--- config.mk ---
export PLATFORM = asap7
export DESIGN_NAME = branch_ctrl
export DESIGN_NICKNAME = d
export VERILOG_FILES = /design/src/rtl/branch_ctrl.sv
export SDC_FILE = /design/constraint.sdc
export NUM_CORES = 1
export LEC_CHECK = 0
export BUFFER_PORTS_ARGS = -buffer_cell BUFx2_ASAP7_75t_R
export CORE_MARGIN = 1
export CORE_UTILIZATION = 30
export CORNER = WC
export CTS_CLUSTER_SIZE = 12
export DETAILED_ROUTE_END_ITERATION = 7
export GPL_TIMING_DRIVEN = 0
export PLACE_DENSITY = 0.58
export SLEW_MARGIN = 20
export SYNTH_ARGS = -nofsm -noshare
export SYNTH_HDL_FRONTEND = slang
export SYNTH_SLANG_ARGS = --single-unit
--- constraint.sdc ---
# times in ps, capacitances in fF
create_clock -name clk -period 820 [get_ports clk]
set_clock_uncertainty 15 [all_clocks]
set_input_delay 246 -clock clk [delete_from_list [all_inputs] [get_ports clk]]
set_output_delay 246 -clock clk [all_outputs]
set_load 3 [all_outputs]
--- src/rtl/branch_ctrl.sv ---
// EX-stage branch resolution: outcome decode, mispredict redirect, timed front-end flush.
// Optional 2-bit BHT for fetch prediction, enabled by BRANCH_CTRL_BHT_EN.
module branch_ctrl #(
    parameter int unsigned FLUSH_CYCLES = 2,
    parameter int unsigned BHT_ENTRIES  = 64
) (
    input  logic        clk,
    input  logic        rst,
    input  logic [31:0] if_pc,
    output logic        if_pred_taken,
    input  logic        ex_valid,
    input  logic        ex_stall,
    input  logic [2:0]  ex_funct3,
    input  logic [31:0] ex_pc,
    input  logic [31:0] ex_target,
    input  logic        ex_pred_taken,
    output logic        br_un,
    input  logic        br_eq,
    input  logic        br_lt,
    output logic        redirect,
    output logic [31:0] redirect_pc,
    output logic        flush,
    output logic        illegal_br,
    output logic [31:0] br_count,
    output logic [31:0] mispred_count
);

    localparam int unsigned CNT_W = 4;
    localparam int unsigned IDX_W = $clog2(BHT_ENTRIES);

    typedef enum logic {S_IDLE, S_FLUSH} state_t;

    state_t             state;
    logic [CNT_W-1:0]   flush_cnt;
    logic               actual_taken;
    logic               illegal;
    logic               resolve;
    logic               mispred;
    logic [31:0]        seq_pc;

    assign br_un = ex_funct3[1];

    // Outcome decode from comparator flags
    always_comb begin
        actual_taken = 1'b0;
        case (ex_funct3)
            3'b000:         actual_taken = br_eq;
            3'b001:         actual_taken = !br_eq;
            3'b100, 3'b110: actual_taken = br_lt;
            3'b101, 3'b111: actual_taken = !br_lt;
            default:        actual_taken = 1'b0;
        endcase
    end

    assign illegal = (ex_funct3[2:1] == 2'b01);
    assign resolve = ex_valid && !ex_stall && (state == S_IDLE);
    assign mispred = resolve && (actual_taken != ex_pred_taken);
    assign seq_pc  = 32'(ex_pc + 32'd4);

    // Resolution / flush sequencer; branches seen while flushing are squashed
    always_ff @(posedge clk) begin
        if (rst) begin
            state         <= S_IDLE;
            flush_cnt     <= '0;
            redirect      <= 1'b0;
            redirect_pc   <= '0;
            flush         <= 1'b0;
            illegal_br    <= 1'b0;
            br_count      <= '0;
            mispred_count <= '0;
        end else begin
            redirect   <= 1'b0;
            illegal_br <= 1'b0;
            case (state)
                S_IDLE: begin
                    if (resolve) begin
                        br_count   <= br_count + 32'd1;
                        illegal_br <= illegal;
                        if (mispred) begin
                            mispred_count <= mispred_count + 32'd1;
                            redirect      <= 1'b1;
                            redirect_pc   <= actual_taken ? ex_target : seq_pc;
                            flush         <= 1'b1;
                            flush_cnt     <= CNT_W'(FLUSH_CYCLES - 1);
                            state         <= S_FLUSH;
                        end
                    end
                end
                S_FLUSH: begin
                    if (flush_cnt == '0) begin
                        flush <= 1'b0;
                        state <= S_IDLE;
                    end else begin
                        flush_cnt <= flush_cnt - CNT_W'(1);
                    end
                end
                default: state <= S_IDLE;
            endcase
        end
    end

`ifdef BRANCH_CTRL_BHT_EN
    logic [1:0]       bht [BHT_ENTRIES];
    logic [IDX_W-1:0] rd_idx;
    logic [IDX_W-1:0] wr_idx;
    logic             unused_if_pc;

    assign rd_idx        = if_pc[IDX_W+1:2];
    assign wr_idx        = ex_pc[IDX_W+1:2];
    assign if_pred_taken = bht[rd_idx][1];
    assign unused_if_pc  = ^{if_pc[31:IDX_W+2], if_pc[1:0]};

    // Saturating 2-bit counters, trained on legal resolutions only
    always_ff @(posedge clk) begin
        if (rst) begin
            for (int i = 0; i < BHT_ENTRIES; i++) bht[i] <= 2'b01;
        end else if (resolve && !illegal) begin
            if (actual_taken) begin
                if (bht[wr_idx] != 2'b11) bht[wr_idx] <= bht[wr_idx] + 2'd1;
            end else begin
                if (bht[wr_idx] != 2'b00) bht[wr_idx] <= bht[wr_idx] - 2'd1;
            end
        end
    end
`else
    logic unused_if_pc;

    assign if_pred_taken = 1'b0;
    assign unused_if_pc  = ^if_pc;
`endif

endmodule
# [Yosys cells after proc, flatten, opt, wreduce, memory -nomap -nowiden]
# Index checks and enable logic that the tools add are counted.
[totals] out_inout_bits=101 reg_bits=104
[classes] reduce_logical=16 addsub=4 n_bitwise=2 mux=14 eq_ne=11
[op_table] cell="$add A32 B1 Y32 const B" n=2
[op_table] cell="$add A32 B3 Y32 const B" n=1
[op_table] cell="$mux W32" n=1
[op_table] cell="$eq A3 B3 Y1 const B" n=4
[op_table] cell="$mux W4" n=3
[op_table] cell="$reduce_and A3 Y1" n=3
[op_table] cell="$pmux W4 S2" n=1
[op_table] cell="$mux W1" n=6
[op_table] cell="$ne A2 B2 Y1 const B" n=3
[op_table] cell="$reduce_or A2 Y1" n=3
[op_table] cell="$logic_not A4 Y1" n=1
[op_table] cell="$pmux W1 S2" n=2
[op_table] cell="$pmux W1 S4" n=1
[op_table] cell="$sub A4 B1 Y4 const B" n=1
[op_table] cell="$eq A3 B1 Y1 const B" n=1
[op_table] cell="$logic_and A1 B1 Y1" n=3
[op_table] cell="$logic_not A1 Y1" n=3
[op_table] cell="$logic_not A3 Y1" n=1
[op_table] cell="$reduce_or A3 Y1" n=1
[op_table] cell="$eq A2 B1 Y1 const B" n=1
[op_table] cell="$ne A2 B1 Y1 const B" n=1
[op_table] cell="$not A1 Y1" n=2
[op_table] cell="$reduce_and A2 Y1" n=1
[op_table] cell="$ne A1 B1 Y1" n=1

# [Longest topological paths before layout]
# Gate-level depths: netlist of run 1.
[depth] ltp_word=8 ltp_mapped=8 mapped_depth_nobuf=6

# [Worst setup path after synthesis of run 1]
# OpenSTA, ideal clock, no wires.
[synth_path] kind="input -> register" start="input port ex_valid" end="register br_count[19]" path_stages=8 path_buffers=2 slack_ps=154.3 setup_time_ps=28.1 arrival_ps=622.6 cell_sequence="NAND2x1 > OR5x1 > BUFx2 > OR5x1 > BUFx2 > OR4x1 > XNOR2x2 > AND2x2"
[synth_via] elab_chain_cells=3
[synth_rtl] element="start, declared" line="11" source="input logic ex_valid,"
[synth_rtl] element="$logic_and A1 B1 Y1 (2 in a row)" line="56" source="assign resolve = ex_valid && !ex_stall && (state == S_IDLE);"
[synth_rtl] element="$reduce_and A2 Y1 (no line)"
[synth_rtl] element="end signal, assigned" line="77" source="br_count <= br_count + 32'd1;"
[synth_rtl] element="end, declared" line="24" source="output logic [31:0] br_count,"
# No other way between the ends.
# A chain may end at the register's enable or synchronous reset.

# [Worst setup path after layout of run 1]
[layout_path] start="input port ex_funct3[1]" end="output port br_un"
[layout_lines] element="start, declared" line="13" source="input logic [2:0] ex_funct3,"
[layout_lines] element="end, declared" line="17" source="output logic br_un,"
# No word-level cell between the ends.

==> qor.json, run 1 <==
{
  "floorplan.initialDensity_pct": 30.6,
  "final_cell_mix": "BUFx2_ASAP7_75t_R (214), INVx1_ASAP7_75t_R (121), DFFHQNx1_ASAP7_75t_R (104)",
  "drtIter0Drc": 171,
  "hold_depth": 1,
  "grt_start_max_net_pins": 22,
  "post-place-ws_ps": 111,
  "drt_pass1_iterations": 3,
  "io-pin-count": 207,
  "total_leakage_power_nw": 1390,
  "postSynthNetCount": 811,
  "intPower_mw": 0.163,
  "critical_path_class": "input port to primary output",
  "switching_power_mw": 0.0726,
  "globalplace.congestion": 0.544,
  "design.core.area_um2": 284,
  "crit-reg2reg-launch": "mispred_count[4]",
  "finalCritPeriodShare_pct": 73.2,
  "final.min_clock_period_ps": 600,
  "slew-limit-headroom_pct": 63.5,
  "clk_latency_ps": 103,
  "status": "completed",
  "area_growth_syn_to_layout_pct": 21.8,
  "avgSynthCellArea_um2": 0.123,
  "globalRouteOverflowTotal": 0,
  "arrival_ps": 339,
  "cts-root-to-sink-buffers": 2,
  "routed-via-count": 6914,
  "setup-tns-final_ps": 0,
  "yosys_most_used_dff": "DFFHQNx1_ASAP7_75t_R",
  "via_count_of_the_first_global_routing_pass": 6349,
  "grt_pass1_wl_um": 3430,
  "seqPwrFrac_pct": 52.4,
  "root_buffer": "BUFx4_ASAP7_75t_R",
  "synth_seq_area_share_pct": 35.0,
  "setup_viol": 0,
  "wl_m4_um": 295,
  "route.detailed.vias_per_inst": 6.80,
  "cts.hold.buffers_added": 0,
  "synth_cell_area_um2": 86.8,
  "wire_per_inst_um": 2.26,
  "endpoint_kind": "primary output",
  "r2r_cells": 7,
  "detailed_place_hpwl_um": 1830,
  "cts.clk_slew.worst_paths_ps": 52,
  "rows": 62,
  "post_route_cells_drive_above_1_share_pct": 42.7,
  "critPathMostFrequentCell": "BUFx2_ASAP7_75t_R",
  "ys_async_sr_fraction_pct": 0,
  "pwr-share-clk_pct": 30.1,
  "max_slew.worst_pin.slew_ps": 117,
  "die_width_um": 19.0,
  "worstHoldEndpoint": "redirect_pc[4]",
  "power.ir.vdd_worst_mv": 0.752,
  "synth.distinct_cells": 36,
  "worst-endpoint-required_ps": 559,
  "route.m3.wl_um": 997,
  "crit_path_top_delay_cell": "BUFx2_ASAP7_75t_R",
  "slew_viol_final": 0,
  "die_h_um": 19.0,
  "route.detailed.drc": 0,
  "max_stage_delay_ps": 35,
  "combPwrFrac_pct": 17.4,
  "fmaxAchievable_ghz": 1.67,
  "wl_m2_um": 940,
  "ant_nets": 0,
  "cellPowerDensity_mw_per_mm2": 2240,
  "path_type_of_the_worst_min_delay_path": "flop to flop",
  "power_switching_share_pct": 30.7,
  "path_cells": "BUFx2 -> BUFx2 -> BUFx2",
  "die_footprint_um2": 361,
  "synth_warnings": 1,
  "numClockSinks": 104,
  "numPortBuffers": 172,
  "tritoncts": "built",
  "worst_slack_ps": 220,
  "nets": 994,
  "global_route.usage.total_pct": 7.55,
  "syn-instance-count": 705,
  "layout.cells.most_common": "BUFx2_ASAP7_75t_R",
  "max-cap-violations": 0,
  "hp-start": "redirect_pc[4]",
  "post_cts_setup_buffer_count": 0,
  "crit_path_start_kind": "input port",
  "hold_viol": 0,
  "cts-resized-gates": 0,
  "cts_made_buffers": 9,
  "n_antenna_cell": 0,
  "ff2ff_setup_slack_ps": 228,
  "grt_setup_unrepaired": "no",
  "critical_path_peak_fanout": 3,
  "postSynthRegisterBits": 104,
  "finalWirelength_um": 2300,
  "number_of_h_tree_levels": 3,
  "reg2reg_to": "mispred_count[20]"
}
## cell usage after synthesis (all sizes together) (19+ instances only)
library cell | number | area, µm²
INV | 121 | 5.29
DFFHQN | 104 | 30.3
AND3 | 58 | 5.10
BUF | 43 | 3.21
OR3 | 41 | 3.59
XNOR2 | 37 | 5.93
AND2 | 35 | 3.06
NAND2 | 26 | 2.27
NOR2 | 23 | 2.01
AO21 | 22 | 1.92
OR2 | 21 | 1.87
OA211 | 20 | 2.33
OR5 | 19 | 2.26
## registers in the layout (all words and copies together), names as in the netlist
signal,flops
br_count,32
flush,1
flush_cnt,4
illegal_br,1
mispred_count,32
redirect,1
redirect_pc,32
state,1
## how the worst max path moves through the flow
stage	from	end	slack (ps)	cells past startpoint
final	ex_funct3[1]	br_un	220	3
after global routing	mispred_count[4]	mispred_count[20]	216	7
after CTS	ex_funct3[1]	br_un	219	3
after detailed placement	ex_valid	br_count[19]	111	9
after global placement	ex_valid	br_count[19]	112	9
after floorplan	ex_valid	br_count[19]	154	8
## worst max-delay path, delay by kind of cell
family,cells,cell delay (ps)
buf+inv,3,93
## power groups by stage
stage               combinational, mW  sequential [mW]  clock, mW
floorplan                      0.0269            0.129          0
global placement               0.0415            0.129          0
detailed placement             0.0416            0.129          0
CTS                            0.0417            0.124     0.0733
global route                   0.0436            0.124     0.0766
finish                         0.0413            0.124     0.0713
## through the flow
| stage | power (mW) | cell area [µm²] | cells | util, % | hold slack [ps] |
|---|---|---|---|---|---|
| floorplan | 0.156 | 86.8 | 705 | - | 67.5 |
| global placement | 0.171 | 103 | 1001 | 36.3 | 70.7 |
| detailed placement | 0.171 | 103 | 1001 | 36.3 | 70.4 |
| CTS | 0.239 | 106 | 1017 | 37.2 | 71.2 |
| global route | 0.244 | 106 | 1017 | 37.2 | 73.8 |
| finish | 0.237 | 106 | 1017 | 37.2 | 70.1 |
## layer usage
metal,vias to the layer above,part of all wire [%],global-route usage [%]
M1,2773,-,-
M2,3656,41,17.0
M3,415,43,13.8
M4,70,13,4.52
M5,0,2.7,1.77
M6,0,0,0
M7,-,0,0
## logic make-up after synthesis
group,after synthesis,share of synthesized area (%)
flops,104,35.0
compound gates,111,16.1
other cells,1,0.0504
buf+inv,164,9.80
xor+xnor,49,9.06
simple gates,276,30.0
## cell type report
| cell class | count | area, µm² |
|---|---|---|
| plain buffers | 43 | 3.21 |
| clock buffers | 9 | 0.919 |
| clock inverters | 7 | 1.81 |
| fillers | 1433 | 178 |
| inverters | 121 | 5.29 |
| multi-input cells | 436 | 47.9 |
| flip-flops and latches | 104 | 30.3 |
| well taps | 124 | 3.62 |
| tie cells | 1 | 0.0437 |
| repair buffers | 172 | 12.5 |
Note: power is estimated with default switching activity, not from simulation.
==> inputs of run 2 (changes only) <==
PLACE_DENSITY = 0.59   (was 0.58)
clock period = 530 ps   (was 820 ps; I/O delays follow)
==> qor.json, run 2 (synthesis results as in run 1) <==
{
  "status": {"value": "finished with violations", "change": "was completed"},
  "failed_checks": "negative setup slack",
  "via_count_of_the_first_global_routing_pass": {"value": 6728, "change": "was 6349"},
  "total_leakage_power": {"value": 1450, "unit": "nW", "change": "was 1390 nW"},
  "wl_m2": {"value": 960, "unit": "µm", "change": "was 940 µm"},
  "critical_path_peak_fanout": {"value": 5, "change": "was 3"},
  "power.ir.vdd_worst": {"value": 1.04, "unit": "mV", "change": "was 0.752 mV"},
  "route.detailed.drc": {"value": 0, "change": "unchanged"},
  "design.core.area": {"value": 284, "unit": "µm²", "change": "unchanged"},
  "routed-via-count": {"value": 7109, "change": "was 6914"},
  "die_h": {"value": 19.0, "unit": "µm", "change": "unchanged"},
  "drt_pass1_iterations": {"value": 4, "change": "was 3"},
  "post_route_cells_drive_above_1_share": {"value": 45.2, "unit": "%", "change": "was 42.7%"},
  "instances_no_fill": {"value": 1048, "change": "was 1017"},
  "final.min_clock_period_ps": 539,
  "hold-worst-slack": {"value": 60.7, "unit": "ps", "change": "was 70.1 ps"},
  "grt_pass1_wl": {"value": 3520, "unit": "µm", "change": "was 3430 µm"},
  "crit_path_start_kind": {"value": "flop", "change": "was input port"},
  "crit_path_top_delay_cell": {"value": "OR5x2_ASAP7_75t_R", "change": "was BUFx2_ASAP7_75t_R"},
  "die_width": {"value": 19.0, "unit": "µm", "change": "unchanged"},
  "drtIter0Drc": {"value": 166, "change": "was 171"},
  "placement.cell_area": {"value": 103, "unit": "µm²", "change": "about the same"},
  "setup_viol": {"value": 2, "change": "was 0"},
  "floorplan.initialDensity": {"value": 30.6, "unit": "%", "change": "unchanged"},
  "worst_slack": {"value": -9.09, "unit": "ps", "change": "was 220 ps"},
  "slew_viol_final": {"value": 0, "change": "unchanged"},
  "clk_latency": {"value": 104, "unit": "ps", "change": "was 103 ps"},
  "layout.cells.most_common": {"value": "BUFx2_ASAP7_75t_R", "change": "unchanged"},
  "cts.hold.buffers_added": {"value": 0, "change": "unchanged"},
  "global_route.usage.total": {"value": 7.74, "unit": "%", "change": "was 7.55%"},
  "nets": {"value": 1026, "change": "was 994"},
  "post-place-ws": {"value": -89.3, "unit": "ps", "change": "was 111 ps"},
  "wire_per_inst": {"value": 2.23, "unit": "µm", "change": "was 2.26 µm"},
  "max_stage_delay": {"value": 99, "unit": "ps", "change": "was 35 ps"},
  "cts.clk_slew.worst_paths": {"value": 52, "unit": "ps", "change": "about the same"},
  "max-cap-violations": {"value": 0, "change": "unchanged"},
  "cellPowerDensity": {"value": 3470, "unit": "mW/mm²", "change": "was 2240 mW/mm²"},
  "n_antenna_cell": {"value": 0, "change": "unchanged"},
  "max_slew.worst_pin.slew": {"value": 119, "unit": "ps", "change": "was 117 ps"},
  "worst-endpoint-required": {"value": 617, "unit": "ps", "change": "was 559 ps"},
  "cts-root-to-sink-buffers": {"value": 2, "change": "unchanged"},
  "regs_by_ff_count": {"value": "br_count: 32 flops, mispred_count: 32 flops, redirect_pc: 32 flops", "change": "unchanged"},
  "area_growth_syn_to_layout": {"value": 24.9, "unit": "%", "change": "was 21.8%"},
  "ant_nets": {"value": 0, "change": "unchanged"},
  "layout.core_utilization": {"value": 38.2, "unit": "%", "change": "was 37.2%"},
  "slew-limit-headroom": {"value": 62.9, "unit": "%", "change": "was 63.5%"},
  "dp_cells": {"value": 1001, "change": "unchanged"},
  "final_cell_mix": {"value": "BUFx2_ASAP7_75t_R (240), INVx1_ASAP7_75t_R (121), DFFHQNx1_ASAP7_75t_R (104)", "change": "was BUFx2_ASAP7_75t_R (214), INVx1_ASAP7_75t_R (121), DFFHQNx1_ASAP7_75t_R (104)"},
  "fmaxAchievable_ghz": 1.85,
  "io-pin-count": {"value": 207, "change": "unchanged"},
  "detailed_place_hpwl": {"value": 1830, "unit": "µm", "change": "about the same"},
  "root_buffer": {"value": "BUFx4_ASAP7_75t_R", "change": "unchanged"},
  "critical_path_class": {"value": "flop to flop", "change": "was input port to primary output"},
  "endpoint_kind": {"value": "flop", "change": "was primary output"},
  "number_of_h_tree_levels": {"value": 3, "change": "unchanged"},
  "numPortBuffers": {"value": 172, "change": "unchanged"},
  "wl_m4": {"value": 261, "unit": "µm", "change": "was 295 µm"},
  "numClockSinks": {"value": 104, "change": "unchanged"},
  "finalWirelength": {"value": 2340, "unit": "µm", "change": "was 2300 µm"},
  "grt_setup_unrepaired": {"value": "yes", "change": "was no"},
  "arrival": {"value": 626, "unit": "ps", "change": "was 339 ps"},
  "rows": {"value": 62, "change": "unchanged"},
  "route.m3.wl": {"value": 1050, "unit": "µm", "change": "was 997 µm"},
  "globalplace.congestion": {"value": 0.553, "change": "was 0.544"},
  "finalCritPeriodShare_pct": 102,
  "cts_made_buffers": {"value": 9, "change": "unchanged"},
  "die_footprint": {"value": 361, "unit": "µm²", "change": "unchanged"},
  "path_type_of_the_worst_min_delay_path": {"value": "input port to flop", "change": "was flop to flop"},
  "critPathMostFrequentCell": {"value": "OR5x1_ASAP7_75t_R", "change": "was BUFx2_ASAP7_75t_R"},
  "grt_start_max_net_pins": {"value": 19, "change": "was 22"},
  "route.detailed.vias_per_inst": {"value": 6.78, "change": "was 6.80"},
  "hold_viol": {"value": 0, "change": "unchanged"},
  "tritoncts": {"value": "built", "change": "unchanged"},
  "path_cells": {"value": "OR5x1 -> OR5x1 -> OR2x2 -> OR5x2 -> BUFx6f -> OR4x1 -> AND3x2", "change": "was BUFx2 -> BUFx2 -> BUFx2"},
  "globalRouteOverflowTotal": {"value": 0, "change": "unchanged"},
  "fin_area": {"value": 108, "unit": "µm²", "change": "was 106 µm²"}
}
-- run 2: changes by cell type in the layout (fill, tap and decap cells not counted), moves of 2 or more --
cell,delta
AND5x2_ASAP7_75t_R,+2
BUFx2_ASAP7_75t_R,+26
BUFx3_ASAP7_75t_R,+5
AND5x1_ASAP7_75t_R,-2
CKINVDCx8_ASAP7_75t_R,-4
-- run 2: metal layers --
metal  global-route usage, %  part of all wire, %  vias up
M3                      14.6                   45      415
M1                         -                    -     2836
M2                      17.3                   41     3786
M7                         0                    0        -
M5                      1.96                  2.9        0
M4                      4.09                   11       72
M6                         0                    0        0
-- run 2: layout make-up --
class | instances | area [µm²]
Tap cell | 124 | 3.62
Clock buffer | 11 | 1.56
Timing Repair Buffer | 205 | 15.0
Clock inverter | 4 | 0.889
Tie cell | 1 | 0.0437
Fill cell | 1469 | 175
Inverter | 121 | 5.29
Sequential cell | 104 | 30.3
Multi-Input combinational cell | 436 | 48.4
Buffer | 42 | 3.24
-- run 2: worst paths after layout --
check,startpoint,end,slack (ps),cells past startpoint
worst min register to register,redirect_pc[5],redirect_pc[5],70,1
worst max-delay path,mispred_count[4],mispred_count[20],-9,7
worst max register to register,mispred_count[4],mispred_count[20],-9,7
worst min-delay path,ex_funct3[1],illegal_br,61,2
-- run 2: timing repair --
item	in CTS	in global routing
setup buffers	21	11
endpoints found under the setup margin	19	22
resized for setup	1	4
pin swaps	3	7
gates cloned	1	0
-- run 2: worst max-delay path, delay by kind of cell, from the launching register on --
kind	cells	cell delay [ps]
buffers and inverters	1	39
flip-flops	1	92
AND/OR/NAND/NOR	6	389
-- run 2: where the power goes --
group / internal [mW] / switching (mW)
registers: 0.189 / 0.00237
clock network: 0.0505 / 0.0697
logic: 0.0290 / 0.0347
-- run 2: through the flow --
| step | TNS, ps | total power, mW |
|---|---|---|
| 3_3_place_gp | -3511 | 0.264 |
| 3_5_place_dp | -3716 | 0.264 |
| 5_1_grt | -64.5 | 0.388 |
| 4_1_cts | -142 | 0.379 |
| 2_1_floorplan | -83.4 | 0.241 |
| 6_report | -11.0 | 0.376 |
==> inputs of run 3 (changes only) <==
CORE_UTILIZATION = 45   (was 30)
PLACE_DENSITY = 0.8   (was 0.59)
==> qor.json, run 3 (synthesis results as in run 1) <==
{
  "status": {"value": "finished with violations", "change": "unchanged"},
  "failed_checks": {"value": "negative setup slack", "change": "unchanged"},
  "crit_path_start_kind": {"value": "flop", "change": "unchanged"},
  "setup_viol": {"value": 5, "change": "was 2"},
  "layout.cells.most_common": {"value": "BUFx2_ASAP7_75t_R", "change": "unchanged"},
  "regs_by_ff_count": {"value": "br_count: 32 flops, mispred_count: 32 flops, redirect_pc: 32 flops", "change": "unchanged"},
  "cts.clk_slew.worst_paths": {"value": 43, "unit": "ps", "change": "was 52 ps"},
  "critical_path_buffer_and_inverter_count": {"value": 1, "change": "unchanged"},
  "seqPwrFrac": {"value": 51.9, "unit": "%", "change": "was 50.8%"},
  "globalRouteOverflowTotal": {"value": 0, "change": "unchanged"},
  "detailed_place_hpwl": {"value": 1660, "unit": "µm", "change": "was 1830 µm"},
  "combPwrFrac": {"value": 17.6, "unit": "%", "change": "was 17.2%"},
  "design.core.area": {"value": 190, "unit": "µm²", "change": "was 284 µm²"},
  "final_cell_mix": {"value": "BUFx2_ASAP7_75t_R (237), INVx1_ASAP7_75t_R (121), DFFHQNx1_ASAP7_75t_R (104)", "change": "was BUFx2_ASAP7_75t_R (240), INVx1_ASAP7_75t_R (121), DFFHQNx1_ASAP7_75t_R (104)"},
  "dp_cells": {"value": 979, "change": "was 1001"},
  "total_leakage_power": {"value": 1440, "unit": "nW", "change": "was 1450 nW"},
  "io-pin-count": {"value": 207, "change": "unchanged"},
  "critical_path_class": {"value": "flop to flop", "change": "unchanged"},
  "numClockSinks": {"value": 104, "change": "unchanged"},
  "routed-via-count": {"value": 7257, "change": "was 7109"},
  "grt_start_max_net_pins": {"value": 17, "change": "was 19"},
  "area_growth_syn_to_layout": {"value": 22.7, "unit": "%", "change": "was 24.9%"},
  "r2r_cells": {"value": 7, "change": "unchanged"},
  "startpoint": {"value": "mispred_count[2]", "change": "was mispred_count[4]"},
  "arrival": {"value": 628, "unit": "ps", "change": "was 626 ps"},
  "crit_path_top_delay_cell": {"value": "OR5x2_ASAP7_75t_R", "change": "unchanged"},
  "final.min_clock_period": {"value": 544, "unit": "ps", "change": "was 539 ps"},
  "rows": {"value": 51, "change": "was 62"},
  "reg2reg_to": {"value": "mispred_count[20]", "change": "unchanged"},
  "slew_viol_final": {"value": 0, "change": "unchanged"},
  "max_slew.worst_pin.slew": {"value": 122, "unit": "ps", "change": "was 119 ps"},
  "critical_path_peak_fanout": {"value": 5, "change": "unchanged"},
  "cellPowerDensity": {"value": 3460, "unit": "mW/mm²", "change": "was 3470 mW/mm²"},
  "global_route.usage.total": {"value": 10.2, "unit": "%", "change": "was 7.74%"},
  "finalPower": {"value": 0.369, "unit": "mW", "change": "was 0.376 mW"},
  "endpoint_kind": {"value": "flop", "change": "unchanged"},
  "hold-worst-slack": {"value": 70.1, "unit": "ps", "change": "was 60.7 ps"},
  "placement.cell_area": {"value": 103, "unit": "µm²", "change": "about the same"},
  "die_footprint": {"value": 252, "unit": "µm²", "change": "was 361 µm²"},
  "worstSetupPathDepth": {"value": 7, "change": "unchanged"},
  "nets": {"value": 1019, "change": "was 1026"},
  "numPortBuffers": {"value": 172, "change": "unchanged"},
  "wire_per_inst": {"value": 2.11, "unit": "µm", "change": "was 2.23 µm"},
  "worst_slack": {"value": -13.8, "unit": "ps", "change": "was -9.09 ps"},
  "ff2ff_setup_slack": {"value": -14, "unit": "ps", "change": "was -9 ps"},
  "route.detailed.vias_per_inst": {"value": 7.11, "change": "was 6.78"},
  "setup-tns-final": {"value": -30.5, "unit": "ps", "change": "was -11.0 ps"},
  "hold_viol": {"value": 0, "change": "unchanged"},
  "fmaxAchievable": {"value": 1.84, "unit": "GHz", "change": "was 1.85 GHz"},
  "drtIter0Drc": {"value": 139, "change": "was 166"},
  "switching_power": {"value": 0.0995, "unit": "mW", "change": "was 0.107 mW"},
  "drt_pass1_iterations": {"value": 4, "change": "unchanged"},
  "via_count_of_the_first_global_routing_pass": {"value": 6746, "change": "was 6728"},
  "post-place-ws": {"value": -75.6, "unit": "ps", "change": "was -89.3 ps"},
  "slew-limit-headroom": {"value": 61.8, "unit": "%", "change": "was 62.9%"},
  "path_cells": {"value": "OR5x1 -> OR5x1 -> OR2x2 -> OR5x2 -> BUFx6f -> OR4x1 -> AND3x2", "change": "unchanged"},
  "fin_area": {"value": 106, "unit": "µm²", "change": "was 108 µm²"},
  "ant_nets": {"value": 0, "change": "unchanged"},
  "critPathMostFrequentCell": {"value": "OR5x1_ASAP7_75t_R", "change": "unchanged"},
  "n_antenna_cell": {"value": 0, "change": "unchanged"},
  "worst_path_dominant_cell_family": {"value": "simple AND/OR/NAND/NOR gates", "change": "unchanged"},
  "tritoncts": {"value": "built", "change": "unchanged"},
  "finalCritPeriodShare": {"value": 103, "unit": "%", "change": "was 102%"},
  "route.detailed.drc": {"value": 0, "change": "unchanged"},
  "post_route_cells_drive_above_1_share": {"value": 44.7, "unit": "%", "change": "was 45.2%"},
  "power_switching_share": {"value": 27.0, "unit": "%", "change": "was 28.4%"},
  "floorplan.initialDensity": {"value": 45.6, "unit": "%", "change": "was 30.6%"},
  "instances_no_fill": {"value": 1020, "change": "was 1048"},
  "grt_setup_unrepaired": {"value": "yes", "change": "unchanged"},
  "path_type_of_the_worst_min_delay_path": {"value": "input port to flop", "change": "unchanged"},
  "number_of_h_tree_levels": {"value": 3, "change": "unchanged"},
  "crit-reg2reg-launch": {"value": "mispred_count[2]", "change": "was mispred_count[4]"},
  "clk_latency": {"value": 99, "unit": "ps", "change": "was 104 ps"},
  "power.ir.vdd_worst": {"value": 1.93, "unit": "mV", "change": "was 1.04 mV"},
  "die_h": {"value": 15.9, "unit": "µm", "change": "was 19.0 µm"},
  "layout.filler_cells": {"value": 1030, "change": "was 1469"},
  "layout.core_utilization": {"value": 55.9, "unit": "%", "change": "was 38.2%"},
  "finalWirelength": {"value": 2150, "unit": "µm", "change": "was 2340 µm"},
  "root_buffer": {"value": "BUFx4_ASAP7_75t_R", "change": "unchanged"},
  "globalplace.congestion": {"value": 0.562, "change": "was 0.553"},
  "die_width": {"value": 15.9, "unit": "µm", "change": "was 19.0 µm"},
  "cts-root-to-sink-buffers": {"value": 2, "change": "unchanged"},
  "setup.worst_path.end": {"value": "mispred_count[20]", "change": "unchanged"},
  "cts_made_buffers": {"value": 9, "change": "unchanged"},
  "intPower": {"value": 0.268, "unit": "mW", "change": "about the same"},
  "max_stage_delay": {"value": 101, "unit": "ps", "change": "was 99 ps"},
  "pwr-share-clk": {"value": 30.5, "unit": "%", "change": "was 31.9%"},
  "grt_pass1_wl": {"value": 3260, "unit": "µm", "change": "was 3520 µm"},
  "max-cap-violations": {"value": 0, "change": "unchanged"},
  "worst-endpoint-required": {"value": 614, "unit": "ps", "change": "was 617 ps"}
}
run 3: layer usage:
metal	vias to the layer above	wire (µm)	track usage (%)
M1	2823	-	-
M2	3851	763	21.2
M3	505	1010	20.6
M4	78	310	6.07
M5	0	64	1.92
M6	0	0	0
M7	-	0	0
run 3: cell type report:
type                       count  area, µm²  share of cell area [%]
buffer                        42       3.24                    3.04
timing repair buffer         198       14.5                    13.6
tap                          102       2.97                    2.79
tie                            1     0.0437                  0.0411
sequential                   104       30.3                    28.5
clock buffer                  13       1.71                    1.60
inverter                     121       5.29                    4.97
multi-input combinational    436       48.1                    45.2
clock inverter                 3      0.248                   0.233
run 3: power by group through the flow:
stage | Combinational [mW] | Clock, mW | Sequential [mW]
3_5_place_dp | 0.0632 | 0 | 0.200
2_1_floorplan | 0.0414 | 0 | 0.199
6_report | 0.0648 | 0.113 | 0.191
5_1_grt | 0.0674 | 0.118 | 0.192
3_3_place_gp | 0.0628 | 0 | 0.200
4_1_cts | 0.0644 | 0.114 | 0.191
run 3: worst min-delay path by stage:
| stage | start | end | slack, ps | cells after the start |
|---|---|---|---|---|
| after floorplan | redirect_pc[12] | redirect_pc[12] | 67 | 1 |
| after global placement | redirect_pc[7] | redirect_pc[7] | 71 | 1 |
| after detailed placement | redirect_pc[4] | redirect_pc[4] | 70 | 1 |
| after CTS | ex_funct3[1] | illegal_br | 66 | 2 |
| after global routing | ex_funct3[1] | illegal_br | 63 | 2 |
| final | ex_funct3[1] | illegal_br | 70 | 2 |
run 3: worst reg2reg max path: stages, from the launching register on:
cell                  delay [ps]
DFFHQNx1_ASAP7_75t_R          91
OR5x1_ASAP7_75t_R             81
OR5x1_ASAP7_75t_R             82
OR2x2_ASAP7_75t_R             49
OR5x2_ASAP7_75t_R            102
BUFx6f_ASAP7_75t_R            40
OR4x1_ASAP7_75t_R             58
AND3x2_ASAP7_75t_R            28
run 3: repair_timing:
action	4_1_cts	5_1_grt
pin swaps	1	9
hold buffers	0	0
gates cloned	1	0
resized for setup	2	1
setup endpoints to repair	17	20
setup buffers	18	7
